$ cat src/rtl/bank_rd_agu_if.sv
// Control, bank read port and output stream of one bank read address generator.
// The slave modport is the generator's view; master is the controller/bank/consumer side.
interface bank_rd_agu_if #(
    parameter int BDADDR = 10,
    parameter int BDWORD = 64,
    parameter int BDCNT  = 10
);
    logic              start;
    logic [BDADDR-1:0] base_addr;
    logic [BDCNT-1:0]  in_len;
    logic [BDADDR-1:0] in_stride;
    logic [BDCNT-1:0]  out_len;
    logic [BDADDR-1:0] out_stride;
    logic              busy;
    logic              done;
    logic              rd_en;
    logic [BDADDR-1:0] rd_addr;
    logic [BDWORD-1:0] rd_word;
    logic              out_valid;
    logic              out_ready;
    logic [BDWORD-1:0] out_word;

    modport slave (
        input  start, base_addr, in_len, in_stride, out_len, out_stride, rd_word, out_ready,
        output busy, done, rd_en, rd_addr, out_valid, out_word
    );

    modport master (
        output start, base_addr, in_len, in_stride, out_len, out_stride, rd_word, out_ready,
        input  busy, done, rd_en, rd_addr, out_valid, out_word
    );
endinterface

$ cat src/rtl/bank_rd_agu.sv
// 2-D strided read address generator for one data bank; absorbs the 1-cycle bank latency
// in a 2-entry output FIFO and streams words on valid/ready.
module bank_rd_agu #(
    parameter int BDADDR = 10,
    parameter int BDWORD = 64,
    parameter int BDCNT  = 10
) (
    input  logic          clk,
    input  logic          rst_n,
    bank_rd_agu_if.slave  bus
);

    typedef enum logic [1:0] {IDLE, RUN, DRAIN, DONE} state_t;

    state_t            state_q, state_d;
    logic [BDCNT-1:0]  in_len_q, in_len_d, out_len_q, out_len_d;
    logic [BDCNT-1:0]  i_cnt_q, i_cnt_d, j_cnt_q, j_cnt_d;
    logic [BDADDR-1:0] in_stride_q, in_stride_d, out_stride_q, out_stride_d;
    logic [BDADDR-1:0] row_ptr_q, row_ptr_d, cur_ptr_q, cur_ptr_d;
    logic              inflight_q, inflight_d;
    logic [1:0]        fifo_cnt_q, fifo_cnt_d;
    logic              rd_ptr_q, rd_ptr_d, wr_ptr_q, wr_ptr_d;
    logic [1:0][BDWORD-1:0] fifo_mem;

    logic       push, pop, rd_en, inner_last, outer_last;
    logic [2:0] occ;

    // Occupancy counts the word already in flight, so the FIFO can never overflow.
    always_comb begin
        push       = inflight_q;
        pop        = (fifo_cnt_q != 2'd0) && bus.out_ready;
        occ        = {1'b0, fifo_cnt_q} + {2'b00, inflight_q} - {2'b00, pop};
        rd_en      = (state_q == RUN) && (occ < 3'd2);
        inner_last = (i_cnt_q == in_len_q - BDCNT'(1));
        outer_last = (j_cnt_q == out_len_q - BDCNT'(1));
    end

    always_comb begin
        fifo_cnt_d = fifo_cnt_q + {1'b0, push} - {1'b0, pop};
        wr_ptr_d   = push ? ~wr_ptr_q : wr_ptr_q;
        rd_ptr_d   = pop  ? ~rd_ptr_q : rd_ptr_q;
        inflight_d = rd_en;
    end

    always_comb begin
        state_d      = state_q;
        in_len_d     = in_len_q;
        out_len_d    = out_len_q;
        in_stride_d  = in_stride_q;
        out_stride_d = out_stride_q;
        i_cnt_d      = i_cnt_q;
        j_cnt_d      = j_cnt_q;
        row_ptr_d    = row_ptr_q;
        cur_ptr_d    = cur_ptr_q;
        case (state_q)
            IDLE: begin
                if (bus.start) begin
                    in_len_d     = bus.in_len;
                    out_len_d    = bus.out_len;
                    in_stride_d  = bus.in_stride;
                    out_stride_d = bus.out_stride;
                    i_cnt_d      = '0;
                    j_cnt_d      = '0;
                    row_ptr_d    = bus.base_addr;
                    cur_ptr_d    = bus.base_addr;
                    state_d      = ((bus.in_len != '0) && (bus.out_len != '0)) ? RUN : DONE;
                end
            end
            RUN: begin
                if (rd_en) begin
                    if (!inner_last) begin
                        i_cnt_d   = i_cnt_q + BDCNT'(1);
                        cur_ptr_d = cur_ptr_q + in_stride_q;
                    end else if (!outer_last) begin
                        i_cnt_d   = '0;
                        j_cnt_d   = j_cnt_q + BDCNT'(1);
                        row_ptr_d = row_ptr_q + out_stride_q;
                        cur_ptr_d = row_ptr_q + out_stride_q;
                    end else begin
                        // Pointer stays on the final address so rd_addr holds it.
                        state_d = DRAIN;
                    end
                end
            end
            DRAIN: begin
                if ((fifo_cnt_d == 2'd0) && !inflight_q) state_d = DONE;
            end
            default: state_d = IDLE;
        endcase
    end

    always_ff @(posedge clk or negedge rst_n) begin
        if (!rst_n) begin
            state_q      <= IDLE;
            in_len_q     <= '0;
            out_len_q    <= '0;
            in_stride_q  <= '0;
            out_stride_q <= '0;
            i_cnt_q      <= '0;
            j_cnt_q      <= '0;
            row_ptr_q    <= '0;
            cur_ptr_q    <= '0;
            inflight_q   <= 1'b0;
            fifo_cnt_q   <= 2'd0;
            rd_ptr_q     <= 1'b0;
            wr_ptr_q     <= 1'b0;
        end else begin
            state_q      <= state_d;
            in_len_q     <= in_len_d;
            out_len_q    <= out_len_d;
            in_stride_q  <= in_stride_d;
            out_stride_q <= out_stride_d;
            i_cnt_q      <= i_cnt_d;
            j_cnt_q      <= j_cnt_d;
            row_ptr_q    <= row_ptr_d;
            cur_ptr_q    <= cur_ptr_d;
            inflight_q   <= inflight_d;
            fifo_cnt_q   <= fifo_cnt_d;
            rd_ptr_q     <= rd_ptr_d;
            wr_ptr_q     <= wr_ptr_d;
        end
    end

    generate
        for (genvar gi = 0; gi < 2; gi++) begin : g_fifo
            logic [BDWORD-1:0] entry_q, entry_d;
            always_comb begin
                entry_d = entry_q;
                if (push && (wr_ptr_q == 1'(gi))) entry_d = bus.rd_word;
            end
            always_ff @(posedge clk or negedge rst_n) begin
                if (!rst_n) entry_q <= '0;
                else        entry_q <= entry_d;
            end
            assign fifo_mem[gi] = entry_q;
        end
    endgenerate

    assign bus.busy      = (state_q != IDLE);
    assign bus.done      = (state_q == DONE);
    assign bus.rd_en     = rd_en;
    assign bus.rd_addr   = cur_ptr_q;
    assign bus.out_valid = (fifo_cnt_q != 2'd0);
    assign bus.out_word  = fifo_mem[rd_ptr_q];

endmodule
$ cat src/flat_wrapper.sv
// flat-port wrapper written by rule: the top's interface ports become plain ports
module bank_rd_agu_flat 
#(
    parameter int BDADDR = 10,
    parameter int BDWORD = 64,
    parameter int BDCNT  = 10
)
  (clk, rst_n, bus_start, bus_base_addr, bus_in_len, bus_in_stride, bus_out_len, bus_out_stride, bus_rd_word, bus_out_ready, bus_busy, bus_done, bus_rd_en, bus_rd_addr, bus_out_valid, bus_out_word);
  bank_rd_agu_if #(.BDADDR(BDADDR), .BDWORD(BDWORD), .BDCNT(BDCNT)) bus_i ();
  input  logic clk;
  input  logic rst_n;
  input wire logic [$bits(bus_i.start)-1:0] bus_start;
  input wire logic [$bits(bus_i.base_addr)-1:0] bus_base_addr;
  input wire logic [$bits(bus_i.in_len)-1:0] bus_in_len;
  input wire logic [$bits(bus_i.in_stride)-1:0] bus_in_stride;
  input wire logic [$bits(bus_i.out_len)-1:0] bus_out_len;
  input wire logic [$bits(bus_i.out_stride)-1:0] bus_out_stride;
  input wire logic [$bits(bus_i.rd_word)-1:0] bus_rd_word;
  input wire logic [$bits(bus_i.out_ready)-1:0] bus_out_ready;
  output wire logic [$bits(bus_i.busy)-1:0] bus_busy;
  output wire logic [$bits(bus_i.done)-1:0] bus_done;
  output wire logic [$bits(bus_i.rd_en)-1:0] bus_rd_en;
  output wire logic [$bits(bus_i.rd_addr)-1:0] bus_rd_addr;
  output wire logic [$bits(bus_i.out_valid)-1:0] bus_out_valid;
  output wire logic [$bits(bus_i.out_word)-1:0] bus_out_word;
  assign bus_i.start = bus_start;
  assign bus_i.base_addr = bus_base_addr;
  assign bus_i.in_len = bus_in_len;
  assign bus_i.in_stride = bus_in_stride;
  assign bus_i.out_len = bus_out_len;
  assign bus_i.out_stride = bus_out_stride;
  assign bus_i.rd_word = bus_rd_word;
  assign bus_i.out_ready = bus_out_ready;
  assign bus_busy = bus_i.busy;
  assign bus_done = bus_i.done;
  assign bus_rd_en = bus_i.rd_en;
  assign bus_rd_addr = bus_i.rd_addr;
  assign bus_out_valid = bus_i.out_valid;
  assign bus_out_word = bus_i.out_word;
  bank_rd_agu #(.BDADDR(BDADDR), .BDWORD(BDWORD), .BDCNT(BDCNT)) u_core (.clk(clk), .rst_n(rst_n), .bus(bus_i));
endmodule
$ cat config.mk
export PLATFORM = ihp-sg13g2
export DESIGN_NAME = bank_rd_agu_flat
export DESIGN_NICKNAME = d
export VERILOG_FILES = /design/src/rtl/bank_rd_agu_if.sv /design/src/rtl/bank_rd_agu.sv /design/src/flat_wrapper.sv
export SDC_FILE = /design/constraint.sdc
export NUM_CORES = 1
export LEC_CHECK = 0
export BUFFER_PORTS_ARGS = -buffer_cell sg13g2_buf_2
export CAP_MARGIN = 30
export CORE_AREA = 24 24 225 228
export CTS_CLUSTER_SIZE = 8
export DETAILED_ROUTE_END_ITERATION = 7
export DIE_AREA = 0 0 249 252
export PLACE_DENSITY = 0.73
export SLEW_MARGIN = 20
export SYNTH_ARGS = -nofsm -noshare
export SYNTH_HDL_FRONTEND = slang
export SYNTH_SLANG_ARGS = --single-unit
$ cat constraint.sdc
create_clock -name clk -period 3.1 [get_ports clk]
set_clock_uncertainty 0.05 [all_clocks]
set_input_delay 0.155 -clock clk [delete_from_list [all_inputs] [get_ports clk]]
set_output_delay 0.155 -clock clk [all_outputs]
set_load 0.01 [all_outputs]
==> reports/metrics.csv, run 1 <==
stage;metric;value;unit
pwr;finalPower;13240;µW
worst_hold_path;min_from;bus_rd_word[55];
timing;finalSetupTns;0;ns
route;vias;8180;
pwr;worst_ir_drop_vdd;10.44;mV
route;routed_wl;41080;µm
synth;synth_top_cell_area_share;53.02;%
clocking;clkTransAtPathRegs;0.03;ns
clocking;clock_latency;0.30;ns
timing;period_needed;2.211;ns
cells_and_area;nNetsFinal;1440;
synth;syn_avg_cell_area;20.46;µm²
timing;rsz0062_at_grt;no;
timing;hold_viol;0;
die;die_x;249;µm
clocking;htreeDepth;2;
pwr;p_per_area;535.0;mW/mm²
route;routedWlPerCell;31.07;µm
grt;track_usage;8.294;%
die;initial_core_util;49.42;%
timing;min_period_over_period;71.34;%
route;via_per_inst;6.188;
worst_hold_path;hp-class;in2reg;
worst_hold_path;min_to;u_core.g_fifo[0].entry_q[55]$_DFFE_PN0P_;
timing;maxSlewHeadroom;85.16;%
die;io_pins;196;
timing;setup_slack;0.8885;ns
die;rows;53;
cells_and_area;regArea;0.01053;mm²
cells_and_area;syn_to_final_growth;24.62;%
worst_setup_path;r2r-end;u_core.i_cnt_q[2]$_DFFE_PN0P_;
route;drt_iter0_markers;454;
synth;yosysUniqueCellTypes;36;
clocking;cts_tree;done;
die;n_tap_cell;0;
synth;syn_nets;1089;
synth;syn_inst;971;
synth;syn-cell-area;0.01986;mm²
clocking;holdBufCountCts;95;
cells_and_area;final_common_cell;mux2_1;
grt;grt_overflow;0;
timing;setup_viol;0;
worst_setup_path;critPathKind;reg2reg;
grt;antenna_found_initial;0;
clocking;cts_buffer_depth;3;
route;ant_nets;0;
clocking;postCtsSetupBuffers;0;
worst_setup_path;crit_path_start_kind;flip-flop;
route;drc;0;
cells_and_area;final_cell_mix;mux2_1 (244), dfrbpq_1 (215), buf_2 (195), dlygate4sd3_1 (104), buf_1 (90);
timing;drv_fanout;0;
synth;synth_top_area_cell;dfrbpq_1;
worst_setup_path;r2r_start;u_core.in_len_q[1]$_DFFE_PN0P_;
run;cap_violations;0;
clocking;cts_made_buffers;32;
cells_and_area;multiInputGateArea;0.008548;mm²
worst_setup_path;critPathArrivalTime;2.33;ns
worst_setup_path;end_kind;flip-flop;
timing;worst-slew-pin-transition;0.3721;ns
timing;hold_ws;0.02329;ns
synth;ys_seq_area_share;53.02;%
clocking;clock_sinks;215;
pwr;p_leak;1.182;µW
cells_and_area;fillers;1876;
clocking;cts_resized;0;
cells_and_area;drive_gt1_share;18.00;%
placement;hpwl;30200;µm
placement;pre_cts_ws;0.9248;ns
worst_setup_path;reg2regPathDepth;12;
cells_and_area;postLayoutCoreUtil;61.58;%
grt;grt_pass1_vias;8697;
worst_setup_path;cp_max_fo;8;
grt;grt_pass1_wl;61520;µm
timing;slew_viol_final;0;
cells_and_area;antenna_cells;0;
die;core-area;0.04020;mm²
timing;maxClockFrequency;452.2;MHz
die;die_height;252;µm
grt;grt_max_degree;9;
worst_hold_path;hold_depth;2;
clocking;root_buffer;buf_8;
synth;yosys-top-cells-area;dfrbpq_1 (53%), mux2_1 (22%), o21ai_1 (3.5%);
worst_setup_path;crit_required;3.22;ns
route;drtPass1Iterations;4;
placement;gp_congestion;0.5781;
run_status;run_status;finished clean;
worst_setup_path;rrSetupSlack;0.89;ns
placement;port_buffers;195;
die;dieArea;0.06275;mm²
synth;ys_ff_latch;215;
synth;ys.warnings.count;1;
-- final cells by class --
class	count	area share, %
flip-flops and latches	215	42.55
clock buffers	33	5.607
clock inverters	1	0.02199
multi-input cells	656	34.53
inverters	28	0.6450
repair buffers	389	16.65
-- worst max-delay path by stage --
stage,end,cells after the start,slack (ns),startpoint
2_1_floorplan,u_core.bus.rd_addr[9]$_DFFE_PN0P_,13,1.23,u_core.out_len_q[0]$_DFFE_PN0P_
3_3_place_gp,u_core.i_cnt_q[2]$_DFFE_PN0P_,12,1.01,u_core.in_len_q[1]$_DFFE_PN0P_
3_5_place_dp,u_core.i_cnt_q[2]$_DFFE_PN0P_,12,0.92,u_core.in_len_q[1]$_DFFE_PN0P_
4_1_cts,u_core.i_cnt_q[2]$_DFFE_PN0P_,12,0.90,u_core.in_len_q[1]$_DFFE_PN0P_
5_1_grt,u_core.i_cnt_q[2]$_DFFE_PN0P_,12,0.71,u_core.in_len_q[1]$_DFFE_PN0P_
6_report,u_core.i_cnt_q[2]$_DFFE_PN0P_,12,0.89,u_core.in_len_q[1]$_DFFE_PN0P_
-- routing by layer --
metal	routed length, µm	vias to the layer above	track usage [%]
Metal1	-	4272	-
Metal3	17980	110	13.20
Metal5	0	-	0
Metal4	559	0	0.006781
Metal2	22540	3798	20.66
-- report_power, final --
group          total, µW  internal [µW]  switching [µW]
Sequential          6250           5580             667
Combinational       4780           2600            2190
Clock               2210           1420             789
Total              13200           9600            3640
-- per-stage QoR --
stage                     cells  cell area (µm²)
final                      1322            24750
after global routing       1322            24750
after CTS                  1313            24610
after detailed placement   1184            21660
after global placement     1184            21660
after floorplan             971            19860
-- cell usage after synthesis, drive strengths merged --
cell type and number:
or3 3, mux2 244, o21ai 76, a21o 6, dfrbpq 215, nand2b 16, xnor2 40, or4 6
nand3 19, nand2 65, and4 2, and2 21, and3 4, a22oi 16, or2 14, nand3b 6
buf 72, xor2 14, inv 28, nor3 12, nor4 9, a221oi 9, nor2b 11, nor2 30
a21oi 31, nand4 2
-- registers in the layout, indices dropped and copies added (netlist names) --
register	count
u_core.fifo_cnt_q	2
u_core.inflight_q	1
u_core.in_len_q	10
u_core.state_q	2
u_core.out_len_q	10
u_core.wr_ptr_q	1
u_core.i_cnt_q	10
u_core.bus.rd_addr	10
u_core.out_stride_q	10
u_core.in_stride_q	10
u_core.rd_ptr_q	1
u_core.g_fifo.entry_q	128
u_core.j_cnt_q	10
u_core.row_ptr_q	10
-- cell families (layout without fill, tap and decap cells) --
group	after synthesis	after routing	share of synthesized area, %
muxes	244	244	22.29
and+or+nand+nor	220	220	9.966
DFF	215	215	53.02
AOI/OAI and AO/OA	138	138	6.829
buffers and inverters	100	451	3.946
xor gates and xnor gates	54	54	3.946
-- critical path, stage by stage (launching register included) --
cell	delay (ns)
dfrbpq_1	0.23
nor4_2	0.34
and2_1	0.19
nor2_1	0.05
nor3_1	0.15
nor4_2	0.08
and4_2	0.10
o21ai_1	0.24
inv_4	0.06
buf_1	0.16
nor2_2	0.21
nand3_1	0.12
o21ai_1	0.09
Note: power is estimated with default switching activity, not from simulation.
==> run 2, diff against run 1 <==
--- a/config.mk
+++ b/config.mk
@@ -11,7 +11,7 @@
 export CTS_CLUSTER_SIZE = 8
 export DETAILED_ROUTE_END_ITERATION = 7
 export DIE_AREA = 0 0 249 252
-export PLACE_DENSITY = 0.73
+export PLACE_DENSITY = 0.76
 export SLEW_MARGIN = 20
 export SYNTH_ARGS = -nofsm -noshare
 export SYNTH_HDL_FRONTEND = slang
==> constraint.sdc (replaced) <==
create_clock -name clk -period 1.91 [get_ports clk]
set_clock_uncertainty 0.05 [all_clocks]
set_input_delay 0.0955 -clock clk [delete_from_list [all_inputs] [get_ports clk]]
set_output_delay 0.0955 -clock clk [all_outputs]
set_load 0.01 [all_outputs]
==> reports/metrics.csv, run 2 (synthesis results as in run 1) <==
stage;metric;value;unit
run_status;run_status;finished with violations;
run_status;violations;negative setup slack;
route;via_per_inst;6.178;
timing;worst-slew-pin-transition;0.5229;ns
pwr;worst_ir_drop_vdd;10.95;mV
die;die_x;249;µm
worst_setup_path;crit_family;compound AO/OA/AOI/OAI gates;
die;n_tap_cell;0;
worst_setup_path;critical-path-max-stage-delay;0.19;ns
route;routedWlPerCell;30.85;µm
clocking;cts_buffer_depth;3;
worst_setup_path;path_buf_inv;1;
timing;drv_fanout;0;
clocking;htreeDepth;2;
worst_setup_path;rrSetupSlack;-0.02;ns
cells_and_area;regMostFlops;u_core.g_fifo.entry_q;
run;cap_violations;0;
clocking;clkTransAtPathRegs;0.03;ns
die;core-area;0.04020;mm²
grt;grt_overflow;0;
clocking;root_buffer;buf_8;
timing;setup_viol;1;
worst_setup_path;startpoint;u_core.row_ptr_q[1]$_DFFE_PN0P_;
worst_setup_path;end_kind;flip-flop;
worst_hold_path;hp-class;in2reg;
worst_setup_path;cp_num_cells;12;
timing;min_period_over_period;101.2;%
route;drc;0;
timing;slew_viol_final;0;
placement;port_buffers;195;
cells_and_area;nNetsFinal;1501;
timing;maxSlewHeadroom;79.14;%
route;drt_iter0_markers;467;
cells_and_area;antenna_cells;0;
cells_and_area;largest_register_ffs;128;
pwr;finalPower;22240;µW
worst_setup_path;critPathArrivalTime;2.06;ns
grt;grt_pass1_vias;8912;
cells_and_area;postLayoutCoreUtil;63.65;%
worst_setup_path;crit_required;2.04;ns
timing;hold_ws;0.04322;ns
cells_and_area;regArea;0.01054;mm²
timing;period_needed;1.933;ns
cells_and_area;drive_gt1_share;21.11;%
grt;track_usage;8.689;%
grt;grt_max_degree;9;
die;io_pins;196;
grt;grt_pass1_wl;64430;µm
worst_setup_path;crit_end;u_core.bus.rd_addr[9]$_DFFE_PN0P_;
route;ant_nets;0;
timing;maxClockFrequency;517.4;MHz
worst_setup_path;r2r-end;u_core.bus.rd_addr[9]$_DFFE_PN0P_;
timing;finalSetupTns;-0.02257;ns
cells_and_area;final_cell_mix;mux2_1 (244), buf_2 (216), dfrbpq_1 (209), buf_1 (111), dlygate4sd3_1 (109);
clocking;cts_tree;done;
timing;rsz0062_at_grt;yes;
worst_setup_path;crit_path_cell_trace;nand3_1 -> a221oi_1 -> nand3b_1 -> a221oi_1 -> nor2_1 -> a221oi_1 -> buf_2 -> a21o_1 -> mux2_1 -> or4_1 -> o21ai_1 -> a21o_1;
die;initial_core_util;49.42;%
worst_setup_path;r2r_start;u_core.row_ptr_q[1]$_DFFE_PN0P_;
pwr;p_per_area;869.3;mW/mm²
clocking;clock_sinks;215;
pwr;p_leak;1.154;µW
die;dieArea;0.06275;mm²
die;rows;53;
worst_setup_path;cp_max_fo;4;
cells_and_area;final_common_cell;mux2_1;
route;routed_wl;42660;µm
clocking;clock_latency;0.30;ns
cells_and_area;fillers;1786;
worst_setup_path;critPathKind;reg2reg;
cells_and_area;syn_to_final_growth;28.81;%
route;vias;8544;
placement;hpwl;31010;µm
die;die_height;252;µm
worst_setup_path;cp_slowest_cell;dfrbpq_2;
clocking;cts_made_buffers;32;
route;drtPass1Iterations;5;
worst_setup_path;crit_path_start_kind;flip-flop;
timing;setup_slack;-0.02257;ns
timing;hold_viol;0;
placement;gp_congestion;0.5885;
worst_setup_path;cpMostUsedCell;a221oi_1;
cells_and_area;multiInputGateArea;0.008608;mm²
worst_setup_path;reg2regPathDepth;12;
placement;pre_cts_ws;-0.05833;ns
grt;antenna_found_initial;0;
==> run 2: how the worst min path moves through the flow <==
stage,startpoint,end,slack [ns],cells after the start
5_1_grt,bus_base_addr[5],u_core.bus.rd_addr[5]$_DFFE_PN0P_,0.03,4
2_1_floorplan,rst_n,u_core.bus.rd_addr[0]$_DFFE_PN0P_,0.14,0
6_report,bus_base_addr[5],u_core.bus.rd_addr[5]$_DFFE_PN0P_,0.04,4
3_3_place_gp,u_core.wr_ptr_q$_DFFE_PN0P_,u_core.wr_ptr_q$_DFFE_PN0P_,0.23,1
3_5_place_dp,u_core.wr_ptr_q$_DFFE_PN0P_,u_core.wr_ptr_q$_DFFE_PN0P_,0.23,1
4_1_cts,bus_base_addr[5],u_core.bus.rd_addr[5]$_DFFE_PN0P_,0.02,4
==> run 2: power breakdown <==
group | switching [µW] | internal [µW]
Clock | 1270 | 2310
Combinational | 3870 | 4710
Sequential | 1020 | 9070
Total | 6160 | 16100
==> run 2: cell type report <==
type                    instances  share of cell area (%)
repair buffers                450                   19.07
inverters                      28                  0.6382
clock inverters                 1                 0.02127
multi-input cells             656                   33.64
flip-flops and latches        215                   41.21
clock buffers                  33                   5.425
==> run 2: timing repair <==
item / CTS / global route
endpoints found under the hold margin: 175 / 0
pin swaps: 6 / 22
resized for setup: 0 / 38
endpoints found under the setup margin: 2 / 38
setup buffers: 4 / 14
hold buffers: 109 / 0
==> run 2: worst register-to-register path: stages (launching register included) <==
cell      delay [ns]
dfrbpq_2        0.19
nand3_1         0.07
a221oi_1        0.10
nand3b_1        0.14
a221oi_1        0.19
nor2_1          0.09
a221oi_1        0.14
buf_2           0.11
a21o_1          0.14
mux2_1          0.17
or4_1           0.18
o21ai_1         0.11
a21o_1          0.13
==> run 2: routing by layer <==
layer	wire, µm	track usage, %	vias up
Metal3	18550	13.70	169
Metal2	23130	21.75	3972
Metal4	990	0.06781	0
Metal1	-	-	4403
Metal5	0	0	-
==> run 2: stage by stage <==
| stage | instances | instance area, µm² |
|---|---|---|
| after floorplan | 971 | 19860 |
| after global placement | 1223 | 22090 |
| after detailed placement | 1223 | 22090 |
| after CTS | 1370 | 25300 |
| after global routing | 1383 | 25590 |
| final | 1383 | 25590 |
==> run 3, diff against run 2 <==
--- a/config.mk
+++ b/config.mk
@@ -7,11 +7,13 @@
 export LEC_CHECK = 0
 export BUFFER_PORTS_ARGS = -buffer_cell sg13g2_buf_2
 export CAP_MARGIN = 30
-export CORE_AREA = 24 24 225 228
+export CELL_PAD_IN_SITES_DETAIL_PLACEMENT = 0
+export CELL_PAD_IN_SITES_GLOBAL_PLACEMENT = 1
+export CORE_AREA = 24 24 243 246
 export CTS_CLUSTER_SIZE = 8
 export DETAILED_ROUTE_END_ITERATION = 7
-export DIE_AREA = 0 0 249 252
-export PLACE_DENSITY = 0.76
+export DIE_AREA = 0 0 267 270
+export PLACE_DENSITY_LB_ADDON = 0.1
 export SLEW_MARGIN = 20
 export SYNTH_ARGS = -nofsm -noshare
 export SYNTH_HDL_FRONTEND = slang
==> reports/metrics.csv, run 3 (synthesis results as in run 1) <==
stage;metric;value;unit
worst_setup_path;cp_slowest_cell;dfrbpq_2;
worst_hold_path;hold_depth;4;
worst_setup_path;path_buf_inv;5;
timing;drv_fanout;0;
pwr;clock_power_share;16.1;%
clocking;root_buffer;buf_8;
clocking;clkTransAtPathRegs;0.03;ns
worst_setup_path;r2r_start;u_core.in_len_q[0]$_DFFE_PN0P_;
cells_and_area;nNetsFinal;1518;
grt;antenna_found_initial;0;
pwr;sequentialPowerShare;45.3;%
clocking;cts_tree;done;
clocking;cts_buffer_depth;3;
worst_setup_path;cp_max_fo;8;
cells_and_area;regMostFlops;u_core.g_fifo.entry_q;
worst_setup_path;end_kind;flip-flop;
die;core-area;0.04799;mm²
route;drtPass1Iterations;4;
run;cap_violations;0;
worst_setup_path;rrSetupSlack;0.008;ns
route;vias;8298;
route;drc;0;
clocking;clock_latency;0.31;ns
cells_and_area;antenna_cells;0;
worst_hold_path;min_to;u_core.bus.rd_addr[5]$_DFFE_PN0P_;
die;n_tap_cell;0;
pwr;p_leak;1.599;µW
pwr;power.internal;16170;µW
worst_setup_path;r2r-end;u_core.i_cnt_q[5]$_DFFE_PN0P_;
die;die_height;270;µm
placement;hpwl;32350;µm
pwr;p_per_area;862.0;mW/mm²
timing;maxClockFrequency;525.7;MHz
worst_setup_path;critPathKind;reg2reg;
placement;port_buffers;195;
grt;grt_pass1_wl;63240;µm
worst_setup_path;crit_family;simple AND/OR/NAND/NOR gates;
timing;hold_viol;0;
cells_and_area;final_common_cell;mux2_1;
route;wirelength_metal2;22570;µm
route;ant_nets;0;
timing;min_period_over_period;99.60;%
clocking;htreeDepth;2;
timing;period_needed;1.902;ns
worst_hold_path;min_from;bus_base_addr[5];
route;drt_iter0_markers;329;
worst_setup_path;critPathArrivalTime;2.03;ns
run_status;run_status;finished clean;
pwr;worst_ir_drop_vdd;15.62;mV
cells_and_area;fin_area;0.02575;mm²
route;routed_wl;42000;µm
worst_setup_path;crit_required;2.04;ns
cells_and_area;final_cell_mix;mux2_1 (244), buf_2 (214), dfrbpq_1 (210), buf_1 (132), dlygate4sd3_1 (109);
route;routedWlPerCell;30.00;µm
worst_setup_path;critical-path-max-stage-delay;0.19;ns
timing;maxSlewHeadroom;86.28;%
route;metal4_length;567;µm
pwr;swShare;27.13;%
clocking;clock_sinks;215;
die;initial_core_util;41.39;%
die;dieArea;0.07209;mm²
placement;gp_congestion;0.5583;
pwr;combPwrFrac;38.5;%
cells_and_area;fillers;2550;
grt;grt_overflow;0;
timing;worst-slew-pin-transition;0.3439;ns
worst_setup_path;crit_path_cell_trace;nor4_2 -> buf_2 -> buf_1 -> nand4_1 -> a22oi_1 -> nor4_2 -> and4_2 -> o21ai_1 -> buf_2 -> inv_4 -> nor2_2 -> buf_1 -> nand2_2 -> o21ai_1;
grt;track_usage;7.443;%
grt;grt_pass1_vias;9100;
worst_hold_path;hp-class;in2reg;
die;die_x;267;µm
timing;slew_viol_final;0;
cells_and_area;drive_gt1_share;20.79;%
cells_and_area;largest_register_ffs;128;
worst_setup_path;startpoint;u_core.in_len_q[0]$_DFFE_PN0P_;
die;io_pins;196;
worst_setup_path;crit_path_start_kind;flip-flop;
grt;grt_max_degree;9;
timing;rsz0062_at_grt;yes;
pwr;power_switching;6021;µW
placement;place_area;0.02222;mm²
worst_setup_path;reg2regPathDepth;14;
timing;hold_ws;0.03895;ns
die;rows;58;
cells_and_area;syn_to_final_growth;29.64;%
route;wl_metal3;18870;µm
timing;setup_viol;0;
route;via_per_inst;5.927;
clocking;cts_made_buffers;32;
-- run 3: cell count changes in the layout (fill, tap and decap cells not counted), moves of 3 or more --
cell	change
buf_1	+21
a21oi_2	+3
buf_8	-3
a21oi_1	-3
-- run 3: cell type report --
cell class	count	area, µm²	area share [%]
Clock buffer	33	1388	5.390
Clock inverter	1	5.443	0.02114
Inverter	28	163.3	0.6341
Multi-Input combinational cell	656	8635	33.53
Sequential cell	215	10540	40.94
Timing Repair Buffer	467	5019	19.49
-- run 3: worst max-delay path by stage --
stage	end	slack, ns	cells past startpoint
floorplan	u_core.bus.rd_addr[9]$_DFFE_PN0P_	0.04	13
global placement	u_core.bus.rd_addr[9]$_DFFE_PN0P_	-0.02	12
detailed placement	u_core.bus.rd_addr[9]$_DFFE_PN0P_	-0.04	12
CTS	u_core.bus.rd_addr[9]$_DFFE_PN0P_	-0.02	11
global route	u_core.bus.rd_addr[9]$_DFFE_PN0P_	-0.11	12
finish	u_core.i_cnt_q[5]$_DFFE_PN0P_	0.008	14
-- run 3: tightest hold or removal path, cell delays in order --
cell,delay (ns)
buf_2,0.06
nor2_1,0.04
a21oi_1,0.05
mux2_1,0.09
-- run 3: through the flow --
step	power, µW	TNS [ns]	cells	utilization [%]	setup WS [ns]
floorplan	15490	0	971	-	0.04422
global placement	18200	-0.01539	1240	46.30	-0.01539
detailed placement	18230	-0.07095	1240	46.30	-0.03987
CTS	22060	-0.01944	1386	53.03	-0.01944
global route	23480	-1.404	1400	53.66	-0.1139
finish	22200	0	1400	53.66	0.007622
-- run 3: power groups by stage --
| stage | clock (µW) | combinational, µW | sequential, µW |
|---|---|---|---|
| after floorplan | 0 | 5800 | 9680 |
| after global placement | 0 | 8120 | 10100 |
| after detailed placement | 0 | 8110 | 10100 |
| after CTS | 3630 | 8350 | 10100 |
| after global routing | 3800 | 9390 | 10300 |
| final | 3580 | 8550 | 10100 |
-- run 3: layer usage --
layer | global-route usage, % | vias to the layer above | part of all wire [%]
Metal1 | - | 4436 | -
Metal2 | 18.21 | 3793 | 54
Metal3 | 12.10 | 69 | 45
Metal4 | 0.1197 | 0 | 1.3
Metal5 | 0 | - | 0
-- run 3: timing repair --
| item | CTS | global route |
|---|---|---|
| hold buffers | 109 | 0 |
| resized for setup | 8 | 35 |
| setup endpoints to repair | 7 | 40 |
| hold endpoints to repair | 176 | 0 |
| pin swaps | 8 | 32 |
| setup buffers | 3 | 15 |
